[config.mk]
export PLATFORM = ihp-sg13g2
export DESIGN_NAME = obi_rr_mux
export DESIGN_NICKNAME = d
export VERILOG_FILES = /design/src/rtl/obi_rr_mux.sv
export SDC_FILE = /design/constraint.sdc
export NUM_CORES = 1
export LEC_CHECK = 0
export BUFFER_PORTS_ARGS = -buffer_cell sg13g2_buf_4
export CAP_MARGIN = 40
export CELL_PAD_IN_SITES_DETAIL_PLACEMENT = 1
export CELL_PAD_IN_SITES_GLOBAL_PLACEMENT = 1
export CORE_UTILIZATION = 20
export CTS_CLUSTER_DIAMETER = 200
export DETAILED_ROUTE_END_ITERATION = 12
export PLACE_DENSITY = 0.89
export SYNTH_ARGS = -nofsm -noshare
export SYNTH_HDL_FRONTEND = slang
export SYNTH_SLANG_ARGS = --single-unit
[constraint.sdc]
create_clock -name clk_i -period 1.8 [get_ports clk_i]
set_input_delay 0.45 -clock clk_i [delete_from_list [all_inputs] [get_ports clk_i]]
set_output_delay 0.45 -clock clk_i [all_outputs]
set_load 0.01 [all_outputs]
[src/rtl/obi_rr_mux.sv]
// Round-robin OBI multiplexer: N managers share one subordinate.
// In-order ID FIFO steers responses back to the issuing manager.
package obi_pkg;
   typedef struct packed {
      bit          UseRReady;
      bit          Integrity;
      int unsigned AddrWidth;
      int unsigned DataWidth;
   } obi_cfg_t;

   localparam obi_cfg_t ObiDefaultConfig = '{
      UseRReady: 1'b0,
      Integrity: 1'b0,
      AddrWidth: 32,
      DataWidth: 32
   };

   typedef struct packed {
      logic [31:0] addr;
      logic        we;
      logic [3:0]  be;
      logic [31:0] wdata;
   } obi_a_chan_t;

   typedef struct packed {
      logic [31:0] rdata;
      logic        err;
   } obi_r_chan_t;

   typedef struct packed {
      logic        req;
      obi_a_chan_t a;
      logic        rready;
   } obi_req_t;

   typedef struct packed {
      logic        gnt;
      obi_r_chan_t r;
      logic        rvalid;
   } obi_rsp_t;
endpackage

module obi_rr_mux #(
   parameter obi_pkg::obi_cfg_t ObiCfg = obi_pkg::ObiDefaultConfig,
   parameter type obi_req_t = obi_pkg::obi_req_t,
   parameter type obi_rsp_t = obi_pkg::obi_rsp_t,
   parameter int unsigned NumSlvPorts = 2,
   parameter int unsigned NumMaxTrans = 2,
   parameter type idx_t = logic [$clog2(NumSlvPorts)-1:0]
) (
   input  logic     clk_i,
   input  logic     rst_i,
   input  obi_req_t slv_ports_req_i [NumSlvPorts],
   output obi_rsp_t slv_ports_rsp_o [NumSlvPorts],
   output obi_req_t mst_port_req_o,
   input  obi_rsp_t mst_port_rsp_i
);

   localparam int unsigned PtrW = (NumMaxTrans > 1) ? $clog2(NumMaxTrans) : 1;
   localparam int unsigned CntW = $clog2(NumMaxTrans + 1);

   typedef logic [PtrW-1:0] ptr_t;
   typedef logic [CntW-1:0] cnt_t;

   if (NumSlvPorts < 2) begin : g_err_ports
      $fatal(1, "obi_rr_mux: NumSlvPorts must be at least 2");
   end
   if (NumMaxTrans < 1) begin : g_err_trans
      $fatal(1, "obi_rr_mux: NumMaxTrans must be at least 1");
   end
   if (ObiCfg.Integrity) begin : g_err_integrity
      $fatal(1, "obi_rr_mux: Integrity is not implemented");
   end

   idx_t rr_q, rr_d;
   logic lock_q, lock_d;
   idx_t lock_idx_q, lock_idx_d;
   idx_t mem_q [NumMaxTrans];
   ptr_t wptr_q, wptr_d;
   ptr_t rptr_q, rptr_d;
   cnt_t cnt_q, cnt_d;

   idx_t arb_sel, cand, sel, head;
   logic arb_found;
   logic fifo_full, fifo_empty, blocked;
   logic mst_req, mst_rready, hs, pop;

   function automatic ptr_t ptr_inc(input ptr_t p);
      return (p == ptr_t'(NumMaxTrans - 1)) ? '0 : p + 1'b1;
   endfunction

   // First requester after the last winner, wrapping around.
   always_comb begin
      arb_sel   = rr_q;
      arb_found = 1'b0;
      cand      = '0;
      for (int unsigned k = 1; k <= NumSlvPorts; k++) begin
         cand = idx_t'((32'(rr_q) + k) % NumSlvPorts);
         if (!arb_found && slv_ports_req_i[cand].req) begin
            arb_sel   = cand;
            arb_found = 1'b1;
         end
      end
   end

   assign sel        = lock_q ? lock_idx_q : arb_sel;
   assign fifo_full  = (cnt_q == cnt_t'(NumMaxTrans));
   assign fifo_empty = (cnt_q == '0);
   assign blocked    = fifo_full | rst_i;
   assign head       = mem_q[rptr_q];

   assign mst_req    = !blocked & slv_ports_req_i[sel].req;
   assign hs         = mst_req & mst_port_rsp_i.gnt;
   assign mst_rready = ObiCfg.UseRReady ? slv_ports_req_i[head].rready : 1'b1;
   assign pop        = mst_port_rsp_i.rvalid & mst_rready & !fifo_empty;

   always_comb begin
      mst_port_req_o        = slv_ports_req_i[sel];
      mst_port_req_o.req    = mst_req;
      mst_port_req_o.rready = mst_rready;
      for (int unsigned i = 0; i < NumSlvPorts; i++) begin
         slv_ports_rsp_o[i]        = mst_port_rsp_i;
         slv_ports_rsp_o[i].gnt    = hs & (idx_t'(i) == sel);
         slv_ports_rsp_o[i].rvalid = mst_port_rsp_i.rvalid & !fifo_empty
                                   & !rst_i & (idx_t'(i) == head);
      end
   end

   always_comb begin
      rr_d       = rr_q;
      lock_d     = lock_q;
      lock_idx_d = lock_idx_q;
      wptr_d     = wptr_q;
      rptr_d     = rptr_q;
      cnt_d      = cnt_q;
      if (hs) begin
         lock_d = 1'b0;
         rr_d   = sel;
         wptr_d = ptr_inc(wptr_q);
      end else if (mst_req) begin
         lock_d     = 1'b1;
         lock_idx_d = sel;
      end
      if (pop) begin
         rptr_d = ptr_inc(rptr_q);
      end
      if (hs && !pop) begin
         cnt_d = cnt_q + 1'b1;
      end else if (!hs && pop) begin
         cnt_d = cnt_q - 1'b1;
      end
   end

   always_ff @(posedge clk_i) begin
      if (rst_i) begin
         rr_q       <= idx_t'(NumSlvPorts - 1);
         lock_q     <= 1'b0;
         lock_idx_q <= '0;
         wptr_q     <= '0;
         rptr_q     <= '0;
         cnt_q      <= '0;
         for (int unsigned i = 0; i < NumMaxTrans; i++) begin
            mem_q[i] <= '0;
         end
      end else begin
         rr_q       <= rr_d;
         lock_q     <= lock_d;
         lock_idx_q <= lock_idx_d;
         wptr_q     <= wptr_d;
         rptr_q     <= rptr_d;
         cnt_q      <= cnt_d;
         if (hs) begin
            mem_q[wptr_q] <= sel;
         end
      end
   end

endmodule

[ihp-sg13g2_excerpts/config.mk]
# Excerpt of ihp-sg13g2/config.mk
# The design's config.mk overrides what is set with ?=.
export DONT_USE_CELLS += \
sg13g2_lgcp_1 \
sg13g2_sighold \
sg13g2_slgcp_1 \
sg13g2_dfrbp_2
export MIN_ROUTING_LAYER    ?= Metal2
export MAX_ROUTING_LAYER    ?= Metal5
[ihp-sg13g2_excerpts/tech.lef]
# Excerpt of ihp-sg13g2/lef/sg13g2_tech.lef
LAYER Metal2
  TYPE ROUTING ;
  DIRECTION VERTICAL ;
  PITCH 0.48 ;
  WIDTH 0.20 ;
END Metal2
LAYER Metal3
  TYPE ROUTING ;
  DIRECTION HORIZONTAL ;
  PITCH 0.42 ;
  WIDTH 0.20 ;
END Metal3
LAYER Metal4
  TYPE ROUTING ;
  DIRECTION VERTICAL ;
  PITCH 0.48 ;
  WIDTH 0.20 ;
END Metal4
LAYER Metal5
  TYPE ROUTING ;
  DIRECTION HORIZONTAL ;
  PITCH 0.42 ;
  WIDTH 0.20 ;
END Metal5
# Excerpt of ihp-sg13g2/lef/sg13g2_stdcell.lef
SITE CoreSite
  CLASS CORE ;
  SIZE 0.48 BY 3.78 ;
END CoreSite
[ihp-sg13g2_excerpts/setRC.tcl]
# Excerpt of ihp-sg13g2/setRC.tcl
# Resistance in kohm and capacitance in pF, per um of wire. Final timing uses extracted values instead.
set_layer_rc -layer Metal2 -resistance 2.53519E-03 -capacitance 1.69121E-04
set_layer_rc -layer Metal3 -resistance 1.54329E-03 -capacitance 1.82832E-04
set_layer_rc -layer Metal4 -resistance 6.31424E-04 -capacitance 1.66454E-04
set_layer_rc -layer Metal5 -resistance 6.84051E-04 -capacitance 8.57431E-05
set_wire_rc -signal -resistance 2.07259E-03 -capacitance 1.73072E-04
set_wire_rc -clock -resistance 2.48603E-03 -capacitance 1.44812E-04
[ihp-sg13g2_excerpts/cells.lib]
/* Parts of the Liberty data used for synthesis and timing (excerpt, values as in the source). It
   holds, for a selection of cell families, the type with the most total area after synthesis of the
   first run. Some cells of the worst setup path after layout of the first run are included. Delay
   tables are given for some arcs of that path, cut to the rows and columns near its slews and
   loads. Of an arc's conditions, only those that set its delay on the path are kept. Further tables
   are examples, with their first few index points only. Other cells, attributes and tables are
   omitted. */
/* ihp-sg13g2/lib/sg13g2_stdcell_typ_1p20V_25C.lib */
library (sg13g2_stdcell_typ_1p20V_25C) {
  delay_model : table_lookup;
  capacitive_load_unit (1,pf);
  leakage_power_unit : "1pW";
  time_unit : "1ns";
  voltage_unit : "1V";
  nom_temperature : 25;
  nom_voltage : 1.2;
  operating_conditions (sg13g2_stdcell_typ_1p20V_25C) {
    process : 1;
    temperature : 25;
    voltage : 1.2;
  }
  power_lut_template (POWER_7x7ds1) {
    variable_1 : input_transition_time;
    variable_2 : total_output_net_capacitance;
  }
  lu_table_template (TIMING_DELAY_7x7ds1) {
    variable_1 : input_net_transition;
    variable_2 : total_output_net_capacitance;
  }
  cell (sg13g2_a21oi_2) {
    area : 14.5152;
    pin (Y) {
      direction : "output";
      function : "!((A1*A2)+B1)";
      timing () {
        related_pin : "B1";
        timing_sense : negative_unate;
        timing_type : combinational;
        when : "(A1 * !A2)";
        cell_rise (TIMING_DELAY_7x7ds1) {
          index_1 ("0.0186, 0.0966, 0.174");
          index_2 ("0.001, 0.0468");
          values ( \
            "0.0401992, 0.177198", \
            "0.0660543, 0.212434", \
            "0.0811689, 0.246335" \
          );
        }
      }
    }
    pin (A1) {
      direction : "input";
      capacitance : 0.00581304;
    }
    pin (A2) {
      direction : "input";
      capacitance : 0.00608028;
    }
    pin (B1) {
      direction : "input";
      capacitance : 0.00564011;
    }
  }
  cell (sg13g2_buf_1) {
    area : 7.2576;
    cell_leakage_power : 110.317;
    pin (X) {
      direction : "output";
      function : "A";
    }
    pin (A) {
      direction : "input";
      capacitance : 0.00226339;
    }
  }
  cell (sg13g2_buf_2) {
    area : 9.072;
    pin (X) {
      direction : "output";
      function : "A";
      timing () {
        related_pin : "A";
        timing_sense : positive_unate;
        timing_type : combinational;
        cell_rise (TIMING_DELAY_7x7ds1) {
          index_1 ("0.0966, 0.174, 0.3294");
          index_2 ("0.001, 0.0468");
          values ( \
            "0.0935084, 0.164723", \
            "0.117733, 0.190429", \
            "0.152792, 0.229717" \
          );
        }
      }
    }
    pin (A) {
      direction : "input";
      capacitance : 0.00261926;
    }
  }
  cell (sg13g2_buf_4) {
    area : 14.5152;
    pin (X) {
      direction : "output";
      function : "A";
      timing () {
        related_pin : "A";
        timing_sense : positive_unate;
        timing_type : combinational;
        cell_rise (TIMING_DELAY_7x7ds1) {
          index_1 ("0.0186, 0.0966");
          index_2 ("0.001, 0.0936, 0.156");
          values ( \
            "0.0708627, 0.146472, 0.190494", \
            "0.112562, 0.189354, 0.233147" \
          );
        }
        cell_fall (TIMING_DELAY_7x7ds1) {
          index_1 ("0.0186, 0.0966");
          index_2 ("0.001, 0.0936");
          values ( \
            "0.0624446, 0.126646", \
            "0.0998451, 0.165055" \
          );
        }
      }
    }
    pin (A) {
      direction : "input";
      capacitance : 0.00370215;
    }
  }
  cell (sg13g2_dfrbpq_1) {
    area : 48.9888;
    cell_leakage_power : 510.516;
    pin (Q) {
      direction : "output";
      function : "IQ";
    }
    pin (CLK) {
      direction : "input";
      capacitance : 0.00276968;
    }
    pin (D) {
      direction : "input";
      capacitance : 0.00141962;
    }
    pin (RESET_B) {
      direction : "input";
      capacitance : 0.00508666;
    }
    ff (IQ,IQN) {
      clear : "RESET_B'";
      clocked_on : "CLK";
      next_state : "D";
    }
  }
  cell (sg13g2_mux2_1) {
    area : 18.144;
    cell_leakage_power : 246.339;
    pin (X) {
      direction : "output";
      function : "(!S*A0)+(S*A1)";
      timing () {
        related_pin : "S";
        timing_sense : negative_unate;
        timing_type : combinational;
        when : "(A0 * !A1)";
        cell_fall (TIMING_DELAY_7x7ds1) {
          index_1 ("0.0186, 0.0966");
          index_2 ("0.001, 0.0234");
          values ( \
            "0.138607, 0.204684", \
            "0.171992, 0.237997" \
          );
        }
      }
      internal_power () {
        related_pin : "S";
        rise_power (POWER_7x7ds1) {
          index_1 ("0.0186, 0.0966, 0.174");
          index_2 ("0.001, 0.0234, 0.039");
          values ( \
            "0.00907677, 0.00945737, 0.00948487", \
            "0.00898543, 0.00934673, 0.00940513", \
            "0.00895423, 0.00924473, 0.00930633" \
          );
        }
      }
    }
    pin (A0) {
      direction : "input";
      capacitance : 0.00278055;
    }
    pin (A1) {
      direction : "input";
      capacitance : 0.00288461;
    }
    pin (S) {
      direction : "input";
      capacitance : 0.00505031;
    }
  }
  cell (sg13g2_nor3_2) {
    area : 16.3296;
    pin (Y) {
      direction : "output";
      function : "!(A+B+C)";
      timing () {
        related_pin : "C";
        timing_sense : negative_unate;
        timing_type : combinational;
        cell_fall (TIMING_DELAY_7x7ds1) {
          index_1 ("0.0186, 0.0966, 0.174");
          index_2 ("0.001, 0.0468, 0.078");
          values ( \
            "0.0219158, 0.0750388, 0.109612", \
            "0.0433905, 0.121461, 0.158881", \
            "0.0543906, 0.156197, 0.200116" \
          );
        }
      }
    }
    pin (A) {
      direction : "input";
      capacitance : 0.00575969;
    }
    pin (B) {
      direction : "input";
      capacitance : 0.0057518;
    }
    pin (C) {
      direction : "input";
      capacitance : 0.00557185;
    }
  }
}
**The excerpt's cells in the synthesized netlist of the first run**

Instances and area:

| cell type | number | total area (um2) |
|---|---|---|
| mux2_1 | 72 | 1306.4 |
| buf_1 | 69 | 500.8 |
| dfrbpq_1 | 10 | 489.9 |
| nor3_2 | 2 | 32.7 |
| a21oi_2 | 1 | 14.5 |
| buf_4 | 1 | 14.5 |
| other types (21) | 56 | 812.9 |
| all cells | 211 | 3171.6 |

**Cell delays on the worst setup path of the routed design of the first run**

Extracted parasitics: loads include the wires, and delays are computed at the effective capacitance, not at the whole load.

- Path kind: input-to-output
- Input arrival: 0.4500 ns

Arc by arc:

| cell type | timing arc | edge in and out | input wire delay (ns) | input transition (ns) | fanout | load (pF) | cell delay (ns) | arrival at the output (ns) |
|---|---|---|---|---|---|---|---|---|
| buf_4 | A to X | rise to rise | 0.0001 | 0.0002 | 3 | 0.0120 | 0.0699 | 0.5200 |
| nor2b_2 | B_N to Y | rise to rise | 0.0001 | 0.0283 | 1 | 0.0062 | 0.0987 | 0.6188 |
| nor3_2 | C to Y | rise to fall | 0.0000 | 0.0494 | 1 | 0.0069 | 0.0385 | 0.6573 |
| a21oi_2 | B1 to Y | fall to rise | 0.0001 | 0.0426 | 3 | 0.0187 | 0.1022 | 0.7596 |
| buf_2 | A to X | rise to rise | 0.0001 | 0.1026 | 5 | 0.0335 | 0.1455 | 0.9053 |
| buf_4 | A to X | rise to rise | 0.0006 | 0.0786 | 8 | 0.0495 | 0.1426 | 1.0485 |
| mux2_1 | S to X | rise to fall | 0.0004 | 0.0651 | 1 | 0.0066 | 0.1752 | 1.2241 |
| buf_4 | A to X | fall to fall | 0.0001 | 0.0438 | 1 | 0.0153 | 0.0845 | 1.3086 |

- Arrival time: 1.3088 ns
- Required time: 1.3500 ns
- Slack: 0.0412 ns

==> impl_metrics.yaml, run 1 <==
timing:
  max_slew.worst_pin.slew_ns: 0.1994
  setup_ws_ns: 0.04115
  setup_viol: 0
  drv_slew: 0
  whs_ns: 0.3738
  finalClockSkew_ns: 0.001102
  fanout_violations: 0
  fin_crit_ns: 1.759
  finalCritPeriodShare: 0.9771
  hold_viol_final: 0
  max_freq_ghz: 0.5686
  slew_headroom: 0.9205
  rsz0062_at_grt: "yes"
critical_path:
  rr_startpoint: "lock_idx_q"
  cp_max_fo: 8
  cp_top_family: "buffers and inverters"
  worstPathCellList: "buf_4 > nor2b_2 > nor3_2 > a21oi_2 > buf_2 > buf_4 > mux2_1 > buf_4"
  cp.arrival_ns: 1.31
  path_depth: 8
  slowest_delay_ns: 0.18
  cp.required_ns: 1.35
  rr_endpoint: "cnt_q[0]"
  crit_type: "primary input to output pin"
  cp_slowest_cell: "mux2_1"
  critical-path-top-cell-by-count: "buf_4"
  cp-start-kind: "primary input"
  path_buf_inv: 4
  r2r_cells: 5
  endpoint_kind: "output pin"
  reg2reg_setup_slack_ns: 0.75
synthesis:
  ys_seq_area_frac: 0.1545
  synth_top_area_frac: 0.4119
  synth.avg_cell_area_sq_um: 15.03
  netlist_instances: 211
  netlist.top_cell.by_area: "mux2_1"
  synth_ff_type: "dfrbpq_1"
  synth_area_leaders: "mux2_1 41%, buf_1 16%, dfrbpq_1 15%, buf_16 8.6%, mux2_2 3.1%"
  yosysWarnings: 1
  yosysUniqueCellTypes: 27
  ys_ff_latch: 10
  netlist_area_sq_mm: 0.003172
grt:
  grt.overflow.total: 0
  antenna_found_initial: 0
  grt_usage: 0.07077
  grt_first_pass_wirelength_mm: 19.81
  grt_pass1_vias: 2223
  grt_max_degree: 9
floorplanning:
  pin_count: 320
  die_h_microns: 160.9
  tap_cells: 0
  die_area_sq_mm: 0.02590
  start_util: 0.2093
  num_rows: 32
  die_w_microns: 160.9
  core-area_sq_mm: 0.01515
route:
  drtPass1Iterations: 4
  drtIter0Drc: 118
  vias: 1882
  drtAntennaViolNets: 0
  post_drt_wl_per_cell_microns: 36.84
  metal4_length_microns: 30
  wl_mm: 13.96
  metal2_length_mm: 7.555
  post-route-drc-count: 0
  viasPerCell: 4.966
  wl_metal3_mm: 6.375
placed_design:
  gp_congestion: 0.6125
  place_hpwl_mm: 13.08
  io_buffers: 217
  dpl_worst_slack_ns: -0.01524
outcome:
  outcome: "complete, no violations"
power_and_ir_drop:
  ir_drop_mv: 2.377
  cellLeakagePower_uw: 0.6153
  p_per_area_mw_per_mm2: 224.6
cells_and_area:
  antennaDiodeCount: 0
  final_common_cell: "buf_4"
  fin_util: 0.3824
  syn2layout_area_growth_pct: 82.72
  drive_gt1_frac: 0.6412
  fill_cells: 1080
  final_net_count: 560
  mostFrequentLayoutCells: "222 x buf_4, 72 x mux2_1, 11 x tiehi"
clocking:
  clk_path_buf_depth: 2
  cts.sinks: 10
  tritoncts: "built"
  clkSlewWorstSetupHoldPaths_ns: 0.04
  cts_htree_levels: 1
  clkLatencyLatePin_ns: 0.17
  cts_buffers: 3
  cts-root-buf: "buf_4"
worst_hold_path:
  hold_depth: 2
  min_to: "rptr_q"
  hold_start: "rptr_q"
  hold_class: "register to register"
run:
  drv_cap: 0
==> how the worst max path moves through the flow <==
stage          slack (ns)                 from            endpoint
2_1_floorplan        0.24  slv_ports_req_i[70]  mst_port_req_o[10]
4_1_cts              0.02  slv_ports_req_i[70]  mst_port_req_o[14]
3_3_place_gp         0.01  slv_ports_req_i[70]  mst_port_req_o[20]
5_1_grt             -0.02  slv_ports_req_i[70]  mst_port_req_o[58]
6_report             0.04  slv_ports_req_i[70]  mst_port_req_o[66]
3_5_place_dp        -0.02  slv_ports_req_i[70]   mst_port_req_o[5]
==> final cells by class <==
cell class / count / area [sq um] / share of cell area
clock buffers: 3 / 43.55 / 0.007514
inverters: 3 / 16.33 / 0.002818
multi-input cells: 119 / 1823 / 0.3147
flip-flops and latches: 10 / 489.9 / 0.08453
tie cells: 11 / 79.83 / 0.01378
repair buffers: 233 / 3342 / 0.5767
==> worst min-delay path: stages (launching register included) <==
cell,delay [ns]
dfrbpq_1,0.18
xor2_1,0.12
nor2_1,0.05
==> through the flow <==
| step | cells | instance area (sq um) | setup TNS [ns] | power (uW) |
|---|---|---|---|---|
| 6_report | 379 | 5795 | 0 | 1302 |
| 5_1_grt | 379 | 5795 | -0.08061 | 1371 |
| 4_1_cts | 379 | 5793 | 0 | 1317 |
| 3_5_place_dp | 376 | 5741 | -0.01838 | 1199 |
| 3_3_place_gp | 376 | 5741 | 0 | 1183 |
| 2_1_floorplan | 221 | 3244 | 0 | 829.0 |
==> cells in the mapped netlist (2+ instances only) <==
library cell / n
nor2b_2: 2
nand2b_1: 4
o21ai_1: 2
nand3_1: 3
inv_1: 3
nand2_1: 2
nor2_1: 7
nor2b_1: 5
nand4_1: 2
and2_1: 2
buf_8: 2
mux2_1: 72
and3_1: 3
dfrbpq_1: 10
mux2_2: 5
nor3_2: 2
a21oi_1: 2
buf_16: 6
buf_1: 69
==> routing by layer <==
metal   vias up  GRT usage  part of all wire
Metal5        -          0                 0
Metal4        0  0.0001747            0.0021
Metal3       12     0.1159              0.46
Metal2      882     0.1734              0.54
Metal1      988          -                 -
==> kinds of logic (layout without fill, tap and decap cells) <==
logic type      after synthesis  after routing  synth area share
mux                          77             77            0.4434
buf+inv                      81            239            0.2683
compound gates                5              5           0.01602
xor+xnor                      1              1          0.004577
other cells                   1             11          0.002288
simple gates                 36             36            0.1110
flops                        10             10            0.1545
==> report_power, final <==
group	switching (uW)	internal [uW]
clock	49.3	61.2
combinational	291	573
sequential	7.78	319
==> flip-flops by register name, indices dropped and copies added (netlist names), named ones only <==
| register | flops |
|---|---|
| lock_idx_q | 1 |
| mem_q | 2 |
| rr_q | 1 |
| cnt_q | 2 |
| rptr_q | 1 |
| wptr_q | 1 |
| lock_q | 1 |
==> timing repair <==
item,CTS,global route
resized for setup,3,1
endpoints found under the hold margin,0,0
setup endpoints to repair,11,13
setup buffers,0,0
gates cloned,0,0
hold buffers,0,0
Power figures use the tool's default switching activity.
==> run 2, diff against run 1 <==
--- a/constraint.sdc
+++ b/constraint.sdc
@@ -3,2 +3,2 @@
 set_output_delay 0.45 -clock clk_i [all_outputs]
-set_load 0.01 [all_outputs]
+set_load 0.05 [all_outputs]
==> run 2 against run 1 <==
- die area did not move
- combinational power up 40%
- maximum frequency rose by 0.66%
- sequential power hardly changed
- sequential share of layout area decreased by 0.15 points
- clock-buffer cell count unchanged
- first-iteration DRC count decreased by 18%
- core utilization is 0.69 points higher
- critical path type unchanged
- cell area grew 1.8%
- power up 27%
- highest routed layer unchanged
- register-to-register slack improved by 0.02 ns
- wire length fell by 0.73%
==> impl_metrics.yaml, run 2 (synthesis gave the netlist of run 1 again) <==
outcome:
  outcome: "complete, no violations"
critical_path:
  slowest_delay_ns: 0.18
  critical-path-top-cell-by-count: "buf_4"
  cp-start-kind: "primary input"
  worstPathCellList: "buf_4 > nor2b_2 > nor3_2 > a21oi_2 > buf_8 > buf_4 > mux2_1 > buf_4"
  endpoint_kind: "output pin"
  path_buf_inv: 4
  cp_top_family: "buffers and inverters"
  crit_type: "primary input to output pin"
  cp.required_ns: 1.35
  cp.arrival_ns: 1.30
  cp_max_fo: 8
  cp_slowest_cell: "mux2_1"
power_and_ir_drop:
  cellLeakagePower_uw: 0.6106
  ir_drop_mv: 3.921
  p_per_area_mw_per_mm2: 279.7
timing:
  drv_slew: 0
  finalCritPeriodShare: 0.9708
  setup_viol: 0
  max_freq_ghz: 0.5723
  rsz0062_at_grt: "yes"
  fanout_violations: 0
  finalClockSkew_ns: 0.006369
  fin_crit_ns: 1.747
  slew_headroom: 0.9211
  whs_ns: 0.3755
  hold_viol_final: 0
  max_slew.worst_pin.slew_ns: 0.1977
  fin_tns_setup_ns: 0
clocking:
  clkLatencyLatePin_ns: 0.17
  cts-root-buf: "buf_4"
  cts.sinks: 10
  tritoncts: "built"
  cts_hold_buf: 0
  cts_htree_levels: 1
  clk_path_buf_depth: 2
  clkSlewWorstSetupHoldPaths_ns: 0.04
  cts_buffers: 3
placed_design:
  gp_congestion: 0.6288
  io_buffers: 217
  place_hpwl_mm: 12.99
  placed_area_sq_mm: 0.005768
  dp_cells: 377
route:
  drtIter0Drc: 97
  drtAntennaViolNets: 0
  viasPerCell: 4.898
  drtPass1Iterations: 4
  wl_mm: 13.86
  vias: 1876
  post_drt_wl_per_cell_microns: 36.19
  post-route-drc-count: 0
cells_and_area:
  fin_util: 0.3894
  reg.largest.list: "cnt_q (2), mem_q (2)"
  syn2layout_area_growth_pct: 86.04
  final_net_count: 564
  mostFrequentLayoutCells: "220 x buf_4, 72 x mux2_1, 11 x tiehi"
  final_area_sq_mm: 0.005900
  drive_gt1_frac: 0.6345
  layout.cells.non_filler: 383
  final_common_cell: "buf_4"
  antennaDiodeCount: 0
floorplanning:
  start_util: 0.2093
  pin_count: 320
  num_rows: 32
  die_area_sq_mm: 0.02590
  die_h_microns: 160.9
  core-area_sq_mm: 0.01515
  tap_cells: 0
  die_w_microns: 160.9
grt:
  antenna_found_initial: 0
  grt_usage: 0.06963
  grt.overflow.total: 0
  grt_pass1_vias: 2167
  grt_first_pass_wirelength_mm: 19.36
  grt_max_degree: 9
worst_hold_path:
  hold_class: "register to register"
run:
  drv_cap: 0
[run 2: final timing paths]
check | from | endpoint | slack (ns) | depth (start not counted)
max | slv_ports_req_i[70] | mst_port_req_o[10] | 0.05 | 8
max reg2reg | lock_idx_q | cnt_q[0] | 0.77 | 5
min | rptr_q | rptr_q | 0.38 | 2
min reg2reg | rptr_q | rptr_q | 0.38 | 2
[run 2: per-layer routing]
metal | wire, microns | share of wire | global-route usage
Metal2 | 7534 | 0.54 | 0.1724
Metal4 | 47 | 0.0034 | 0.0001747
Metal3 | 6278 | 0.45 | 0.1126
Metal5 | 0 | 0 | 0
[run 2: worst reg2reg max path: cells and delay by family (launching register included)]
family / cells / stage delay, ns
flip-flops: 1 / 0.20
multiplexers: 1 / 0.18
AND/OR/NAND/NOR: 3 / 0.38
buffers and inverters: 1 / 0.15
[run 2: final cells by class]
| class | count | area, sq um |
|---|---|---|
| fill | 1070 | 9253 |
| timing repair buffer | 237 | 3447 |
| multi-input combinational | 119 | 1823 |
| sequential | 10 | 489.9 |
| tie | 11 | 79.83 |
| clock buffer | 3 | 43.55 |
| inverter | 3 | 16.33 |
[run 2: through the flow]
step                worst slack (ns)  total power (uW)
CTS                         0.007654              1639
global placement             0.01075              1504
detailed placement         0.0001597              1521
global route                -0.02501              1718
floorplan                    0.05740              1240
finish                       0.05262              1651
[run 2: report_power, final]
group / switching (uW) / internal [uW]
Clock: 51.6 / 61.2
Sequential: 7.51 / 319
Combinational: 599 / 612
Total: 658 / 992
[run 2: timing repair]
item                                    CTS  global route
gates resized for setup                   1             8
endpoints found under the setup margin    7            44
setup buffers                             0             3
==> run 3, diff against run 2 <==
==> constraint.sdc (replaced) <==
create_clock -name clk_i -period 1.8 [get_ports clk_i]
set_input_delay 0.54 -clock clk_i [delete_from_list [all_inputs] [get_ports clk_i]]
set_output_delay 0.54 -clock clk_i [all_outputs]
set_load 0.05 [all_outputs]
==> run 3 against run 2 <==
- non-clock buffer count is 10 higher
- clock skew is 0.0051 ns lower
- largest cell class unchanged
- sequential cell count stayed put
- the run now ends with setup timing unresolved
- global-route usage is 0.25 points higher
- cell area is 14% higher
- sequential share of layout area is 1.0 points lower
- die area stayed put
- via count is 7.0% higher
- wire length is 5.4% higher
- critical path depth is 1 higher
- combinational power is 23% higher
==> impl_metrics.yaml, run 3 (synthesis gave the netlist of run 1 again) <==
route:
  vias: 2007
  drtPass1Iterations: 4
  metal4_length_microns: 72
  drtIter0Drc: 45
  metal2_length_mm: 7.649
  wl_metal3_mm: 6.889
  viasPerCell: 5.107
  post_drt_wl_per_cell_microns: 37.18
  wl_mm: 14.61
  post-route-drc-count: 0
  drtAntennaViolNets: 0
critical_path:
  path_buf_inv: 5
  reg2reg_setup_slack_ns: 0.76
  rr_startpoint: "cnt_q[1]"
  critical-path-top-cell-by-count: "buf_8"
  cp_top_family: "buffers and inverters"
  cp.arrival_ns: 1.39
  crit_path_end: "mst_port_req_o[57]"
  cp_max_fo: 8
  crit_type: "primary input to output pin"
  critPathLaunch: "slv_ports_req_i[70]"
  r2r_cells: 6
  cp-start-kind: "primary input"
  worstPathCellList: "buf_16 > nor2b_2 > nor3_2 > a21oi_2 > buf_8 > buf_8 > buf_16 > mux2_1 > buf_8"
  path_depth: 9
  cp.required_ns: 1.26
  slowest_delay_ns: 0.17
  cp_slowest_cell: "mux2_1"
  endpoint_kind: "output pin"
  rr_endpoint: "rr_q"
cells_and_area:
  antennaDiodeCount: 0
  seqCellArea_sq_um: 489.9
  fill_cells: 1017
  multi_input_area_sq_mm: 0.001911
  syn2layout_area_growth_pct: 112.6
  final_common_cell: "buf_4"
  final_net_count: 574
  layout.cells.non_filler: 393
  fin_util: 0.4450
  reg.largest.list: "cnt_q (2), mem_q (2)"
  mostFrequentLayoutCells: "170 x buf_4, 59 x buf_8, 49 x mux2_2"
  drive_gt1_frac: 0.7532
clocking:
  cts.sinks: 10
  clk_path_buf_depth: 2
  cts-root-buf: "buf_4"
  cts_htree_levels: 1
  clkLatencyLatePin_ns: 0.17
  clkSlewWorstSetupHoldPaths_ns: 0.04
  cts_buffers: 3
  cts_hold_buf: 0
  tritoncts: "built"
worst_hold_path:
  hold_class: "register to register"
power_and_ir_drop:
  pwr-share-clk: 0.058
  ir_drop_mv: 4.291
  power.internal_uw: 1223
  p_seq_frac: 0.170
  p_per_area_mw_per_mm2: 285.4
  switching_power_uw: 701.0
  p_comb_frac: 0.772
  switching_share: 0.3642
  cellLeakagePower_uw: 0.5848
timing:
  whs_ns: 0.3704
  finalClockSkew_ns: 0.001288
  slew_headroom: 0.9230
  max_freq_ghz: 0.5175
  setup_viol: 70
  fanout_violations: 0
  setup_ws_ns: -0.1325
  hold_viol_final: 0
  fin_crit_ns: 1.932
  finalCritPeriodShare: 1.074
  rsz0062_at_grt: "yes"
  fin_tns_setup_ns: -6.563
  drv_slew: 0
  max_slew.worst_pin.slew_ns: 0.1931
floorplanning:
  pin_count: 320
  start_util: 0.2093
  core-area_sq_mm: 0.01515
  die_area_sq_mm: 0.02590
  die_h_microns: 160.9
  die_w_microns: 160.9
  tap_cells: 0
  num_rows: 32
grt:
  grt_first_pass_wirelength_mm: 20.25
  grt.overflow.total: 0
  grt_max_degree: 9
  grt_pass1_vias: 2248
  antenna_found_initial: 0
  grt_usage: 0.07215
outcome:
  violations: "setup timing"
  outcome: "finished, violations left"
placed_design:
  io_buffers: 217
  gp_congestion: 0.6533
  dp_cells: 382
  place_hpwl_mm: 12.89
run:
  drv_cap: 0
run 3: changes by cell type in the layout (fill, tap and decap cells not counted), sizes merged:
| cell | change |
|---|---|
| buf | +10 |
run 3: worst min-delay path by stage:
stage / slack (ns) / from / cells after the start / endpoint
after floorplan: 0.33 / rptr_q / 2 / register
after global placement: 0.35 / rptr_q / 2 / register
after detailed placement: 0.36 / rptr_q / 2 / register
after CTS: 0.37 / rptr_q / 2 / register
after global routing: 0.39 / rptr_q / 2 / register
final: 0.37 / rptr_q / 2 / register
run 3: area by class of cell:
class                      count  share of cell area
inverter                       3            0.002421
timing repair buffer         247              0.6234
multi-input combinational    119              0.2833
tie                           11             0.01184
clock buffer                   3            0.006457
sequential                    10             0.07264
run 3: worst reg2reg max path, stage by stage (launching register included):
cell and delay, ns:
dfrbpq_1 0.22, nor2b_1 0.19, nor3_2 0.07, nand3_1 0.05
buf_4 0.10, buf_1 0.11, mux2_1 0.17
run 3: layer usage:
layer | part of all wire | track usage | vias to the layer above
Metal1 | - | - | 1012
Metal2 | 0.52 | 0.1743 | 985
Metal3 | 0.47 | 0.1200 | 10
Metal4 | 0.0049 | 0.0001747 | 0
Metal5 | 0 | 0 | -
run 3: stage by stage:
stage	setup WS [ns]	area, sq um	power (uW)
floorplan	-0.01297	3331	1268
global placement	-0.2078	5935	1543
detailed placement	-0.3682	5942	1564
CTS	-0.1438	6579	1884
global route	-0.1792	6744	2000
finish	-0.1325	6744	1925
run 3: power by group through the flow:
| stage | clock [uW] | combinational (uW) | sequential [uW] |
|---|---|---|---|
| final | 111 | 1490 | 327 |
| after global routing | 125 | 1550 | 329 |
| after CTS | 115 | 1440 | 327 |
| after detailed placement | 0 | 1230 | 331 |
| after global placement | 0 | 1210 | 330 |
| after floorplan | 0 | 940 | 328 |
run 3: timing repair:
action                     CTS  global route
gates resized for setup     61            19
setup buffers                5             6
hold endpoints to repair     0             0
pin swaps                    1             1
setup endpoints to repair   71            72
cloned                       0             0
